[config.mk]
export PLATFORM = ihp-sg13g2
export DESIGN_NAME = mesh_term_inject_arbiter
export DESIGN_NICKNAME = d
export VERILOG_FILES = /design/src/rtl/mesh_term_inject_arbiter.sv
export SDC_FILE = /design/constraint.sdc
export NUM_CORES = 1
export LEC_CHECK = 0
export ABC_AREA = 1
export BUFFER_PORTS_ARGS = -buffer_cell sg13g2_buf_2
export CAP_MARGIN = 25
export CORE_MARGIN = 22
export CORE_UTILIZATION = 49
export CTS_CLUSTER_DIAMETER = 120
export DETAILED_ROUTE_END_ITERATION = 8
export GPL_ROUTABILITY_DRIVEN = 1
export PLACE_DENSITY = 0.83
export SLEW_MARGIN = 10
export SYNTH_ARGS = -nofsm -noshare
export SYNTH_HDL_FRONTEND = slang
export SYNTH_SLANG_ARGS = --single-unit
[constraint.sdc]
create_clock -name clk -period 1.8 [get_ports clk]
set_input_delay 0.27 -clock clk [delete_from_list [all_inputs] [get_ports clk]]
set_output_delay 0.27 -clock clk [all_outputs]
set_load 0.03 [all_outputs]
[src/rtl/mesh_term_inject_arbiter.sv]
// Round-robin injector sharing one mesh terminal ingress port between NUM_SRC local
// FWFT packet queues, with a one-entry hold register and bounded per-source bursts.
module mesh_term_inject_arbiter #(
  parameter int NUM_SRC   = 4,
  parameter int PCKG_SZ   = 32,
  parameter int MAX_BURST = 2,
  parameter int CNT_W     = 16
) (
  input  logic                         clk,
  input  logic                         reset,
  input  logic                         enable,
  input  logic [NUM_SRC-1:0]           src_pndng,
  input  logic [NUM_SRC*PCKG_SZ-1:0]   src_data,
  output logic [NUM_SRC-1:0]           src_pop,
  output logic [PCKG_SZ-1:0]           term_data_out,
  output logic                         term_pndng,
  input  logic                         term_popin,
  output logic [$clog2(NUM_SRC)-1:0]   grant_idx,
  output logic                         busy,
  output logic [CNT_W-1:0]             pkt_cnt
);

  localparam int IDX_W = $clog2(NUM_SRC);
  localparam int BW    = $clog2(MAX_BURST + 1);

  typedef enum logic [0:0] {IDLE = 1'b0, OFFER = 1'b1} state_t;

  state_t             state_r, state_nxt_s;
  logic [IDX_W-1:0]   rr_ptr_r, grant_idx_r, winner_s, sel_idx_s, rr_nxt_s;
  logic [BW-1:0]      burst_cnt_r;
  logic [PCKG_SZ-1:0] hold_r, pop_data_s;
  logic [CNT_W-1:0]   pkt_cnt_r;
  logic               found_s, chain_s, start_s, accept_s;
  logic [NUM_SRC-1:0] src_pop_s;
  int                 idx_s;

  // Round-robin search for the first pending queue at or after rr_ptr.
  always_comb begin
    found_s  = 1'b0;
    winner_s = {IDX_W{1'b0}};
    idx_s    = 0;
    for (int k = 0; k < NUM_SRC; k++) begin
      idx_s = int'(rr_ptr_r) + k;
      if (idx_s >= NUM_SRC) begin
        idx_s = idx_s - NUM_SRC;
      end else begin
        idx_s = idx_s;
      end
      if (!found_s && src_pndng[idx_s]) begin
        found_s  = 1'b1;
        winner_s = IDX_W'(idx_s);
      end else begin
        found_s  = found_s;
      end
    end
  end

  assign chain_s    = (burst_cnt_r < BW'(MAX_BURST)) && enable && src_pndng[grant_idx_r];
  assign start_s    = (state_r == IDLE) && enable && found_s;
  assign accept_s   = (state_r == OFFER) && term_popin;
  assign sel_idx_s  = (state_r == IDLE) ? winner_s : grant_idx_r;
  assign pop_data_s = src_data[sel_idx_s*PCKG_SZ +: PCKG_SZ];
  assign rr_nxt_s   = (grant_idx_r == IDX_W'(NUM_SRC - 1)) ? {IDX_W{1'b0}}
                                                            : grant_idx_r + IDX_W'(1);

  // State register.
  always_ff @(posedge clk or posedge reset) begin
    if (reset) begin
      state_r <= IDLE;
    end else begin
      state_r <= state_nxt_s;
    end
  end

  // Next-state logic.
  always_comb begin
    state_nxt_s = state_r;
    case (state_r)
      IDLE: begin
        if (start_s) state_nxt_s = OFFER;
        else         state_nxt_s = IDLE;
      end
      OFFER: begin
        if (accept_s && !chain_s) state_nxt_s = IDLE;
        else                      state_nxt_s = OFFER;
      end
      default: state_nxt_s = IDLE;
    endcase
  end

  // Pop strobe: gated by reset so no queue is drained while the block is held in reset.
  always_comb begin
    src_pop_s = {NUM_SRC{1'b0}};
    case (state_r)
      IDLE: begin
        if (start_s && !reset) src_pop_s[sel_idx_s] = 1'b1;
        else                   src_pop_s = {NUM_SRC{1'b0}};
      end
      OFFER: begin
        if (accept_s && chain_s && !reset) src_pop_s[sel_idx_s] = 1'b1;
        else                               src_pop_s = {NUM_SRC{1'b0}};
      end
      default: src_pop_s = {NUM_SRC{1'b0}};
    endcase
  end

  // Hold register, grant, burst, rotation pointer and delivery counter.
  always_ff @(posedge clk or posedge reset) begin
    if (reset) begin
      hold_r      <= {PCKG_SZ{1'b0}};
      grant_idx_r <= {IDX_W{1'b0}};
      rr_ptr_r    <= {IDX_W{1'b0}};
      burst_cnt_r <= {BW{1'b0}};
      pkt_cnt_r   <= {CNT_W{1'b0}};
    end else if (start_s) begin
      hold_r      <= pop_data_s;
      grant_idx_r <= winner_s;
      burst_cnt_r <= BW'(1);
    end else if (accept_s) begin
      pkt_cnt_r <= pkt_cnt_r + CNT_W'(1);
      if (chain_s) begin
        hold_r      <= pop_data_s;
        burst_cnt_r <= burst_cnt_r + BW'(1);
      end else begin
        rr_ptr_r    <= rr_nxt_s;
        burst_cnt_r <= {BW{1'b0}};
      end
    end else begin
      hold_r <= hold_r;
    end
  end

  assign src_pop       = src_pop_s;
  assign term_data_out = hold_r;
  assign term_pndng    = (state_r == OFFER);
  assign busy          = (state_r == OFFER);
  assign grant_idx     = grant_idx_r;
  assign pkt_cnt       = pkt_cnt_r;

endmodule

-- Yosys cells after proc, flatten, opt, wreduce, memory -nomap -nowiden
Cells that the tools add are included.
- register bits after elaboration: 55
- bits of input ports: 136
- output and inout bits: 56
- word-level logic and storage cells: 98
- add/sub/neg operators: 10
- $lt $le $gt $ge: 12
- eq/ne operators: 1
- shifts and indexed selects: 1
- muxes and demuxes: 42
- bitwise operators: 3
- reduce and logical (&&, ||, !) cells: 23
- operator list (kind ; count):
    32-bit 2-to-1 mux ; 7
    32-bit by 4-bit less-than comparator with 1-bit output (second input constant) ; 4
    128-bit by 8-bit indexed part select with 32-bit output ; 1
    2-bit 2-to-1 mux ; 9
    16-bit by 1-bit adder with 16-bit output (second input constant) ; 1
    1-bit 2-to-1 mux ; 16
    1-bit logical AND ; 13
    3-bit by 3-bit subtractor with 4-bit output (second input constant) ; 3
    1-bit binary-select mux with 2-bit select ; 5
    3-bit >= comparator (second input constant) ; 3
    4-bit 2-to-1 mux ; 2
    4-bit case mux with 2 select lines ; 1
    2-bit by 2-bit adder with 3-bit output (second input constant) ; 2
    2-bit by 3-bit less-than comparator with 1-bit output (second input constant) ; 2
    1-bit zero test ; 5
    2-bit by 1-bit adder with 2-bit output (second input constant) ; 2
    2-bit AND reduction ; 2
    2-bit nonzero test ; 2
    2-bit by 3-bit subtractor with 4-bit output (second input constant) ; 1
    2-bit by 1-bit adder with 3-bit output (second input constant) ; 1
    2-bit by 3-bit >= comparator with 1-bit output (second input constant) ; 1
    1-bit NOT ; 3
    3-bit AND reduction ; 1
    1-bit demux with 2-bit select ; 1
    other kinds (4) ; 4

-- Logic depth before layout (Yosys ltp)
Gate-level depths: netlist of run 1.
- depth in word-level cells: 22
- depth in mapped cells: 18
- gate-level depth less buffers: 16

-- Worst setup path after synthesis of run 1
OpenSTA, ideal clock, no wires.
- path kind: reg-to-output
- start: register rr_ptr_r[0]
- end: output port src_pop[1]
- arrival time: 1.607 ns
- required time: 1.530 ns
- setup slack: -0.077 ns
- stages on the path, launching flop included: 16
- path buffers: 3
- cell sequence: dfrbpq_1 buf_4 inv_2 nand2_1 nand2_1 nand2_1 nand2_1 nor2_1 nand2_1 nand2_1 nand2_1 nand2_1 nand2_2 buf_2 buf_2 nor4_1
- word-level cells in the longest chain between the ends: 22
- elaborated cells on any way between the ends: 52
- classes of those cells: add/sub: 7; order compare: 6; mux: 30; reduce/logical: 9
- ends and longest elaborated chain (element ; RTL line ; RTL):
    start, declared ; 29 ; logic [IDX_W-1:0] rr_ptr_r, grant_idx_r, winner_s, sel_idx_s, rr_nxt_s;
    start signal, assigned ; 112 ; rr_ptr_r <= {IDX_W{1'b0}};
    start signal, assigned ; 125 ; rr_ptr_r <= rr_nxt_s;
    parallel branches: the longest is 21 deep, another holds 3-bit by 3-bit subtractor with 4-bit output ; - ;
    4-bit case mux with 2 select lines * ; 94 ; case (state_r)
    end, declared ; 14 ; output logic [NUM_SRC-1:0] src_pop,
Every way passes the cells marked *. The select of a mux whose other input is x is not followed.

-- Final worst setup path of run 1
- start: register rr_ptr_r[0]
- end: output port src_pop[0]
Same word-level chain as after synthesis.

==> results of run 1 <==
==> where the power goes <==
group	total, mW	internal, mW	switching (mW)
logic	5.06	2.18	2.89
registers	2.56	2.36	0.203
clock network	0.446	0.187	0.259
==> per-layer routing <==
metal | GRT usage, % | vias up | routed length, um
Metal2 | 26.2 | 2014 | 10700
Metal3 | 16.0 | 181 | 8850
Metal1 | - | 2228 | -
Metal4 | 0.373 | 0 | 1010
Metal5 | 0 | - | 0
==> worst max-delay path: stages (launching register included) <==
cell and delay (ns):
dfrbpq_2 0.23, buf_8 0.09, xnor2_1 0.16, nand2_2 0.09, inv_2 0.04, nor2_2 0.04, nand2_1 0.05, nand3_1 0.15
nand2_2 0.09, nand2_2 0.05, nand2_2 0.07, buf_1 0.10, nand2_2 0.06, nor3_2 0.13, buf_8 0.11
==> flip-flops by register name, indices dropped and copies added (netlist names) <==
signal         count
term_data_out     32
pkt_cnt           16
burst_cnt_r        2
grant_idx          2
rr_ptr_r           2
busy               1
==> how the worst max path moves through the flow <==
stage | endpoint | start
after floorplan | src_pop[1] | rr_ptr_r[0]$_DFFE_PP0P_
after global placement | term_data_out[19]$_DFFE_PP0P_ | rr_ptr_r[0]$_DFFE_PP0P_
after detailed placement | term_data_out[12]$_DFFE_PP0P_ | rr_ptr_r[0]$_DFFE_PP0P_
after CTS | src_pop[3] | rr_ptr_r[0]$_DFFE_PP0P_
after global routing | src_pop[0] | rr_ptr_r[0]$_DFFE_PP0P_
final | src_pop[0] | rr_ptr_r[0]$_DFFE_PP0P_
==> kinds of logic after synthesis <==
family | count (synthesis) | share of synthesized area [%]
compound gates | 51 | 7.16
xor+xnor | 13 | 2.88
buf+inv | 72 | 7.91
flops | 55 | 41.1
simple gates | 316 | 41.0
==> cells in the final DEF (no fill, tap or decap) <==
cell type	n
a21o_1	2
a21oi_1	32
a21oi_2	1
buf_1	51
buf_2	206
buf_4	17
buf_8	16
dfrbpq_1	53
dfrbpq_2	2
inv_1	34
inv_2	3
inv_4	1
nand2_1	30
nand2_2	25
nand2b_1	11
nand3_1	127
nand4_1	2
nor2_1	60
nor2_2	11
nor2b_1	38
nor2b_2	1
nor3_1	4
nor3_2	4
nor4_2	3
o21ai_1	16
xnor2_1	9
xor2_1	4
==> area by class of cell <==
| type | instances | area [sq um] | area share (%) |
|---|---|---|---|
| clock inverter | 1 | 5.44 | 0.0586 |
| inverter | 37 | 212 | 2.29 |
| sequential | 55 | 2700 | 29.1 |
| clock buffer | 9 | 131 | 1.41 |
| multi-input combinational | 380 | 3510 | 37.8 |
| timing repair buffer | 281 | 2730 | 29.4 |
==> repair_timing <==
item                       4_1_cts  5_1_grt
setup endpoints to repair       25       38
gates cloned                     0        0
gates resized for setup         25       61
setup buffers                   10       16
pin swaps                        5       19
==> metrics by stage <==
step	cell area [sq um]	power, mW	util, %
CTS	8890	7.40	68.0
finish	9290	8.07	71.1
global route	9290	8.55	71.1
floorplan	6570	5.27	-
global placement	8560	6.61	65.5
detailed placement	8560	6.77	65.5
==> metrics, run 1 <==
total track usage=10.3%; worst reg-to-reg setup slack=-0.06 ns; Worst Hold Class=in2reg; Tap Cells=0; status=finished, violations left; wire per inst=26.9 um; final setup TNS=-0.872 ns; Final Cycle Share=109%; Placeable Area=~13,000 sq um; Syn Nets=643; area of the mapped netlist=about 6600 sq um; Initial Util=between 50% and 60%; Worst-Margin Slew=approximately 0.24 ns; first-pass GRT wire length=29,600 um; Die Width=160 um; Final #Nets=900; Final WS setup=-0.156 ns; R2R Path Start=rr_ptr_r[0]$_DFFE_PP0P_; Worst Hold End=pkt_cnt[0]$_DFFE_PP0P_; ANT nets after route=0; ant diodes=0; Hold WS=around 0.25 ns; vias in the first global route=between 4,000 and 5,000; MaxCap Viol Count=0; post-synth top area share=41.1%; crit path time final=1.96 ns; Netlist cell types=24; fillcell total=653; hold_sp=term_popin; Clock transition at path regs=approximately 0.050 ns; H-tree depth=3; pre-CTS setup slack=-0.0244 ns; Avg Cell Area, Syn=about 13 sq um; Seq/Total Area, Yosys=between 40 and 50%; CP required=1.53 ns; Layout Cells excl Fill=approximately 760; Syn-to-layout area delta=41.6%; Overflow after GRT=0; DP HPWL=16,600 um; Setup CP Type=reg2out; CTS Buf Count=9; Final Hold Viols=0; CP arrival=approximately 1.7 ns; peak supply drop=around 11,000 uV; antenna violations before repair=0; Worst Path Max Fanout=4; die footprint=between 20,000 and 30,000 sq um; clk root buf=buf_4; CTS max path bufs=2; Remaining DRCs=0; number of DRC markers in iteration 0=between 300 and 400; via density per instance=slightly below 6; Hold-fix buffers, CTS=0; total wire length=around 21,000 um; reg-to-reg critical path endpoint=term_data_out[11]$_DFFE_PP0P_; GPL Wtd Cong=about 0.64; RSZ-0062 raised after global routing=yes; Max Fclk=between 0.5 and 0.6 GHz; violated checks=setup timing; Hold Path Depth=3; Die Height=between 150 and 200 um; synth top area cells=dfrbpq_1, nand3_1, nor2_1, nand2_1, nor2b_1; top-count cell post-synth=nand3_1; Num Clock Sinks=55; vias post-DR=4,423; Slew Viols, Final=0; Cells after DPL=approximately 730; top post-synthesis cells by count=nand3_1, nor2_1, dfrbpq_1; # rows=30; I/O pins=around 190; final setup fails=15; worst skew pair latency=0.23 ns; share of cells above drive strength 1=a little under two fifths; DR pass1 iterations=5; power per cell area=869 nW/um^2; skew final=0.00893 ns; largest area contributor in the netlist=dfrbpq_1; Cells after Synth=about 500; Syn. warnings=1; max_slew headroom=roughly nine tenths; main flop type after synthesis=dfrbpq_1; largest net degree at the start of global routing=9; Seq cells post-synth=55; CTS tree=done; port buffer count=roughly 190; leakage power=around 300 nW; Critical Path Start Type=register; Register-to-Register Path Depth=18; Crit. End Element=output pin; max-fanout violation count=0
Note: power is estimated with default switching activity, not from simulation.
==> run 2, diff against run 1 <==
--- a/config.mk
+++ b/config.mk
@@ -9,12 +9,13 @@
 export BUFFER_PORTS_ARGS = -buffer_cell sg13g2_buf_2
 export CAP_MARGIN = 25
 export CORE_MARGIN = 22
-export CORE_UTILIZATION = 49
+export CORE_UTILIZATION = 40
 export CTS_CLUSTER_DIAMETER = 120
 export DETAILED_ROUTE_END_ITERATION = 8
 export GPL_ROUTABILITY_DRIVEN = 1
-export PLACE_DENSITY = 0.83
+export PLACE_DENSITY = 0.69
 export SLEW_MARGIN = 10
 export SYNTH_ARGS = -nofsm -noshare
 export SYNTH_HDL_FRONTEND = slang
 export SYNTH_SLANG_ARGS = --single-unit
+export TNS_END_PERCENT = 50
==> metrics, run 2 (synthesis results as in run 1) <==
status=finished, violations left; violated checks=setup timing; pre-CTS setup slack=0.00510 ns (+0.0296 ns); Final #Nets=894 (-0.67%); Num Clock Sinks=55 (unchanged); Worst Hold Class=in2reg; DP HPWL=16,600 um (+0.21%); power per cell area=865 nW/um^2 (-0.50%); Remaining DRCs=0 (unchanged); ant diodes=0 (unchanged); wire per inst=26.2 um (-2.4%); Hold WS=0.248 ns (-0.00687 ns); total wire length=19,900 um (-3.2%); Placeable Area=15,900 sq um (+22%); Overflow after GRT=0 (unchanged); most common cell after layout, fill and taps aside=buf_2; total track usage=8.72% (-1.6 points); Register-to-Register Path Depth=19 (+1); Critical Path Start Type=register; Clock transition at path regs=0.05 ns (about the same); Die Height=172 um (+7.7%); Syn-to-layout area delta=41.3%; Worst-Margin Slew=0.272 ns (+0.0361 ns); Sequential cell area=2700 sq um (unchanged); Setup CP Type=reg2out; CP arrival=1.63 ns (-0.06 ns); via density per instance=5.54 (-4.5%); largest net degree at the start of global routing=9 (unchanged); Crit. End Element=output pin; RSZ-0062 raised after global routing=yes; vias in the first global route=4,230 (-1.4%); Final Hold Viols=0 (unchanged); Final Cycle Share=105% (-3.4 points); DR pass1 iterations=4 (-1); CTS max path bufs=2 (unchanged); routed wl Metal3=8870 um (+0.23%); Max Fclk=0.528 GHz (+3.2%); # rows=33 (+10%); ANT nets after route=0 (unchanged); Slew Viols, Final=0 (unchanged); Metal4 wire length=680 um (-32%); max-fanout violation count=0 (unchanged); crit path time final=1.90 ns (-0.0607 ns); vias post-DR=4,192 (-5.2%); port buffer count=191 (unchanged); CTS tree=done; H-tree depth=3 (unchanged); die footprint=29,600 sq um (+16%); antenna violations before repair=0 (unchanged); worst skew pair latency=0.23 ns (about the same); CP required=1.53 ns (about the same); Die Width=172 um (+7.7%); Final WS setup=-0.0953 ns (+0.0607 ns); first-pass GRT wire length=28,500 um (-3.7%); fillcell total=907 (+39%); multi-input logic area=3500 sq um (-0.31%); Largest register FFs=32 (unchanged); Hold Path Depth=3 (unchanged); peak supply drop=13,000 uV (+13%); most frequent cells in the layout=buf_2, nand3_1, nor2_1; wire length on Metal2=10,300 um (-3.3%); share of cells above drive strength 1=37.0% (-1.0 points); I/O pins=192 (unchanged); number of DRC markers in iteration 0=248 (-19%); MaxCap Viol Count=0 (unchanged); CTS Buf Count=9 (unchanged); Worst Path Max Fanout=6 (+2); Tap Cells=0 (unchanged); Initial Util=41.2% (-9.0 points); leakage power=479 nW (+59%); skew final=0.00457 ns (-0.00436 ns); GPL Wtd Cong=0.636 (about the same); final setup fails=10 (-5); clk root buf=buf_4; Hold-fix buffers, CTS=0 (unchanged); max_slew headroom=89.1% (-1.4 points)
run 2: final cells by class:
type / instances / share of cell area, %
inverters: 37 / 2.33
repair buffers: 275 / 29.4
flip-flops and latches: 55 / 29.1
multi-input cells: 380 / 37.7
clock buffers: 9 / 1.41
clock inverters: 1 / 0.0587
run 2: critical path: stages, from the launching register on:
cell and delay (ns):
dfrbpq_2 0.25, buf_1 0.11, nand2_1 0.09, nand2_2 0.07, nor2_2 0.04, buf_2 0.08
nor2_2 0.07, nand3_1 0.10, nand3_1 0.08, nand2_2 0.06, buf_8 0.09, nor4_2 0.17
buf_4 0.17
run 2: path summary, 6_finish.rpt:
path,to,slack [ns],from
max in group asynchronous,pkt_cnt[4]$_DFFE_PP0P_,0.90,reset
setup / recovery,src_pop[2],-0.1,rr_ptr_r[0]$_DFFE_PP0P_
hold / removal,busy$_DFF_PP0_,0.25,enable
hold reg to reg,pkt_cnt[15]$_DFFE_PP0P_,0.29,pkt_cnt[15]$_DFFE_PP0P_
setup reg to reg,term_data_out[21]$_DFFE_PP0P_,-0.02,rr_ptr_r[0]$_DFFE_PP0P_
min in group asynchronous,term_data_out[16]$_DFFE_PP0P_,0.41,reset
run 2: per-stage QoR:
stage / cell area [sq um] / instances / setup TNS, ns / util (%) / total power, mW
finish: 9270 / 757 / -0.383 / 58.2 / 8.01
global route: 9270 / 757 / -4.01 / 58.2 / 8.55
CTS: 8960 / 756 / -0.0670 / 56.3 / 7.43
detailed placement: 8530 / 730 / 0 / 53.6 / 6.67
global placement: 8530 / 730 / 0 / 53.6 / 6.59
floorplan: 6560 / 507 / -0.198 / - / 5.26
run 2: per-layer routing:
metal   GRT usage [%]  part of all wire, %  vias up
Metal5              0                    0        -
Metal4              0                  3.4        0
Metal3           14.4                   45      126
Metal2           21.3                   52     1856
Metal1              -                    -     2210
run 2: power by group:
part	internal, mW	switching (mW)	total (mW)
sequential	2.36	0.206	2.56
combinational	2.22	2.78	5.00
clock	0.187	0.259	0.446
run 2: repair_timing:
| item | CTS | global route |
|---|---|---|
| endpoints found under the setup margin | 11 | 36 |
| cloned | 0 | 0 |
| resized for setup | 34 | 50 |
| pin swaps | 9 | 16 |
| setup buffers | 16 | 9 |
==> run 3, diff against run 2 <==
--- a/config.mk
+++ b/config.mk
@@ -14,6 +14,7 @@
 export DETAILED_ROUTE_END_ITERATION = 8
 export GPL_ROUTABILITY_DRIVEN = 1
 export PLACE_DENSITY = 0.69
+export SETUP_SLACK_MARGIN = 0.15
 export SLEW_MARGIN = 10
 export SYNTH_ARGS = -nofsm -noshare
 export SYNTH_HDL_FRONTEND = slang
==> metrics, run 3 (synthesis results as in run 1) <==
status=finished, violations left; violated checks=setup timing; antenna violations before repair=0 (unchanged); max_slew headroom=90.4% (+1.3 points); Hold-fix buffers, CTS=0 (unchanged); most frequent cells in the layout=buf_2, nand3_1, buf_1; Initial Util=41.2% (unchanged); vias in the first global route=4,361 (+3.1%); MaxCap Viol Count=0 (unchanged); largest net degree at the start of global routing=9 (unchanged); max-fanout violation count=0 (unchanged); port buffer count=191 (unchanged); reg-to-reg critical path endpoint=grant_idx[0]$_DFFE_PP0P_; Placeable Area=15,900 sq um (unchanged); fillcell total=881 (-2.9%); final setup fails=4 (-6); Worst-Margin Slew=0.240 ns (-0.0322 ns); Overflow after GRT=0 (unchanged); # rows=33 (unchanged); DP HPWL=16,400 um (-1.2%); skew final=0.00536 ns (+0.000790 ns); highest-delay cell along the critical path=dfrbpq_2; peak supply drop=14,400 uV (+11%); share of cells above drive strength 1=40.8% (+3.8 points); leakage power=463 nW (-3.4%); ant diodes=0 (unchanged); Slew Viols, Final=0 (unchanged); Crit. End Element=register; cell mode on critical path=buf_1; crit path time final=2.01 ns (+0.111 ns); via density per instance=5.49 (-0.79%); vias post-DR=4,340 (+3.5%); Tap Cells=0 (unchanged); Final Cycle Share=111% (+6.1 points); H-tree depth=3 (unchanged); Die Width=172 um (unchanged); Largest register FFs=32 (unchanged); Clock transition at path regs=0.05 ns (about the same); Worst Path Max Fanout=6 (unchanged); CP arrival=2.12 ns (+0.49 ns); worst reg-to-reg setup slack=-0.21 ns (-0.19 ns); RSZ-0062 raised after global routing=yes; CP Buf/Inv Count=17 (+13); die footprint=29,600 sq um (unchanged); wire per inst=25.6 um (-2.3%); ANT nets after route=0 (unchanged); multi-input logic area=3580 sq um (+2.3%); Syn-to-layout area delta=46.1%; CTS tree=done; Die Height=172 um (unchanged); Final WS setup=-0.206 ns (-0.111 ns); total track usage=9.01% (+0.29 points); power per cell area=882 nW/um^2 (+2.0%); R2R Path Start=rr_ptr_r[0]$_DFFE_PP0P_; I/O pins=192 (unchanged); Num Clock Sinks=55 (unchanged); CTS Buf Count=9 (unchanged); Remaining DRCs=0 (unchanged); Worst Hold End=busy$_DFF_PP0_; Largest stage delay, worst path=0.25 ns (about the same); hold_sp=enable; crit path from=rr_ptr_r[0]$_DFFE_PP0P_; Hold WS=0.258 ns (+0.00955 ns); Sequential cell area=2700 sq um (about the same); Crit path max-delay family=buffers and inverters; Final #Nets=921 (+3.0%); most common cell after layout, fill and taps aside=buf_2; Max Fclk=0.499 GHz (-5.5%); first-pass GRT wire length=29,700 um (+4.0%); Critical Path Start Type=register; Setup CP Type=reg2reg; Final Hold Viols=0 (unchanged); clk root buf=buf_4; final setup TNS=-0.352 ns (+0.0315 ns); DR pass1 iterations=4 (unchanged); worst skew pair latency=0.23 ns (about the same); number of DRC markers in iteration 0=184 (-26%); Hold Path Depth=3 (unchanged); total wire length=20,300 um (+1.9%); CP required=1.92 ns (+0.39 ns); CTS max path bufs=2 (unchanged); Worst Hold Class=in2reg; Register-to-Register Path Depth=25 (+6); GPL Wtd Cong=0.632 (-0.61%)
run 3: worst max-delay path by stage:
| stage | slack (ns) | cells past startpoint | to |
|---|---|---|---|
| floorplan | 0.13 | 11 | pkt_cnt[15]$_DFFE_PP0P_ |
| global placement | 0.06 | 17 | term_data_out[24]$_DFFE_PP0P_ |
| detailed placement | -0.03 | 17 | term_data_out[22]$_DFFE_PP0P_ |
| CTS | -0.04 | 25 | grant_idx[0]$_DFFE_PP0P_ |
| global route | -0.30 | 25 | grant_idx[0]$_DFFE_PP0P_ |
| finish | -0.21 | 25 | grant_idx[0]$_DFFE_PP0P_ |
run 3: per-layer routing:
| layer | vias to the layer above | routed length, um | global-route usage (%) |
|---|---|---|---|
| Metal3 | 136 | 9290 | 14.6 |
| Metal1 | 2271 | - | - |
| Metal2 | 1933 | 10300 | 22.3 |
| Metal5 | - | 0 | 0 |
| Metal4 | 0 | 652 | 0 |
run 3: what timing repair did:
action | in CTS | in global routing
pin swaps | 23 | 21
gates cloned | 0 | 0
setup endpoints to repair | 36 | 41
gates resized for setup | 76 | 32
setup buffers | 35 | 11
run 3: tightest hold or removal path, cell delays in order:
cell and delay, ns:
buf_2 0.07, nand2_1 0.05, a21oi_1 0.06
run 3: layout make-up:
| type | count | area share [%] |
|---|---|---|
| Clock buffer | 15 | 1.82 |
| Clock inverter | 1 | 0.0568 |
| Inverter | 37 | 2.29 |
| Multi-Input combinational cell | 380 | 37.3 |
| Sequential cell | 55 | 28.2 |
| Timing Repair Buffer | 302 | 30.3 |
run 3: stage by stage:
stage | cells | utilization [%] | total power [mW] | area (sq um) | setup slack, ns
2_1_floorplan | 507 | - | 5.35 | 6640 | 0.132
3_3_place_gp | 728 | 54.0 | 6.65 | 8600 | 0.0628
3_5_place_dp | 728 | 54.0 | 6.77 | 8600 | -0.0323
4_1_cts | 779 | 58.9 | 8.10 | 9380 | -0.0352
5_1_grt | 790 | 60.2 | 9.00 | 9580 | -0.305
6_report | 790 | 60.2 | 8.45 | 9580 | -0.206
run 3: report_power, final:
group	switching [mW]	total, mW	internal [mW]
logic	2.97	5.40	2.42
registers	0.208	2.57	2.36
clock network	0.262	0.486	0.224
total	3.44	8.45	5.01
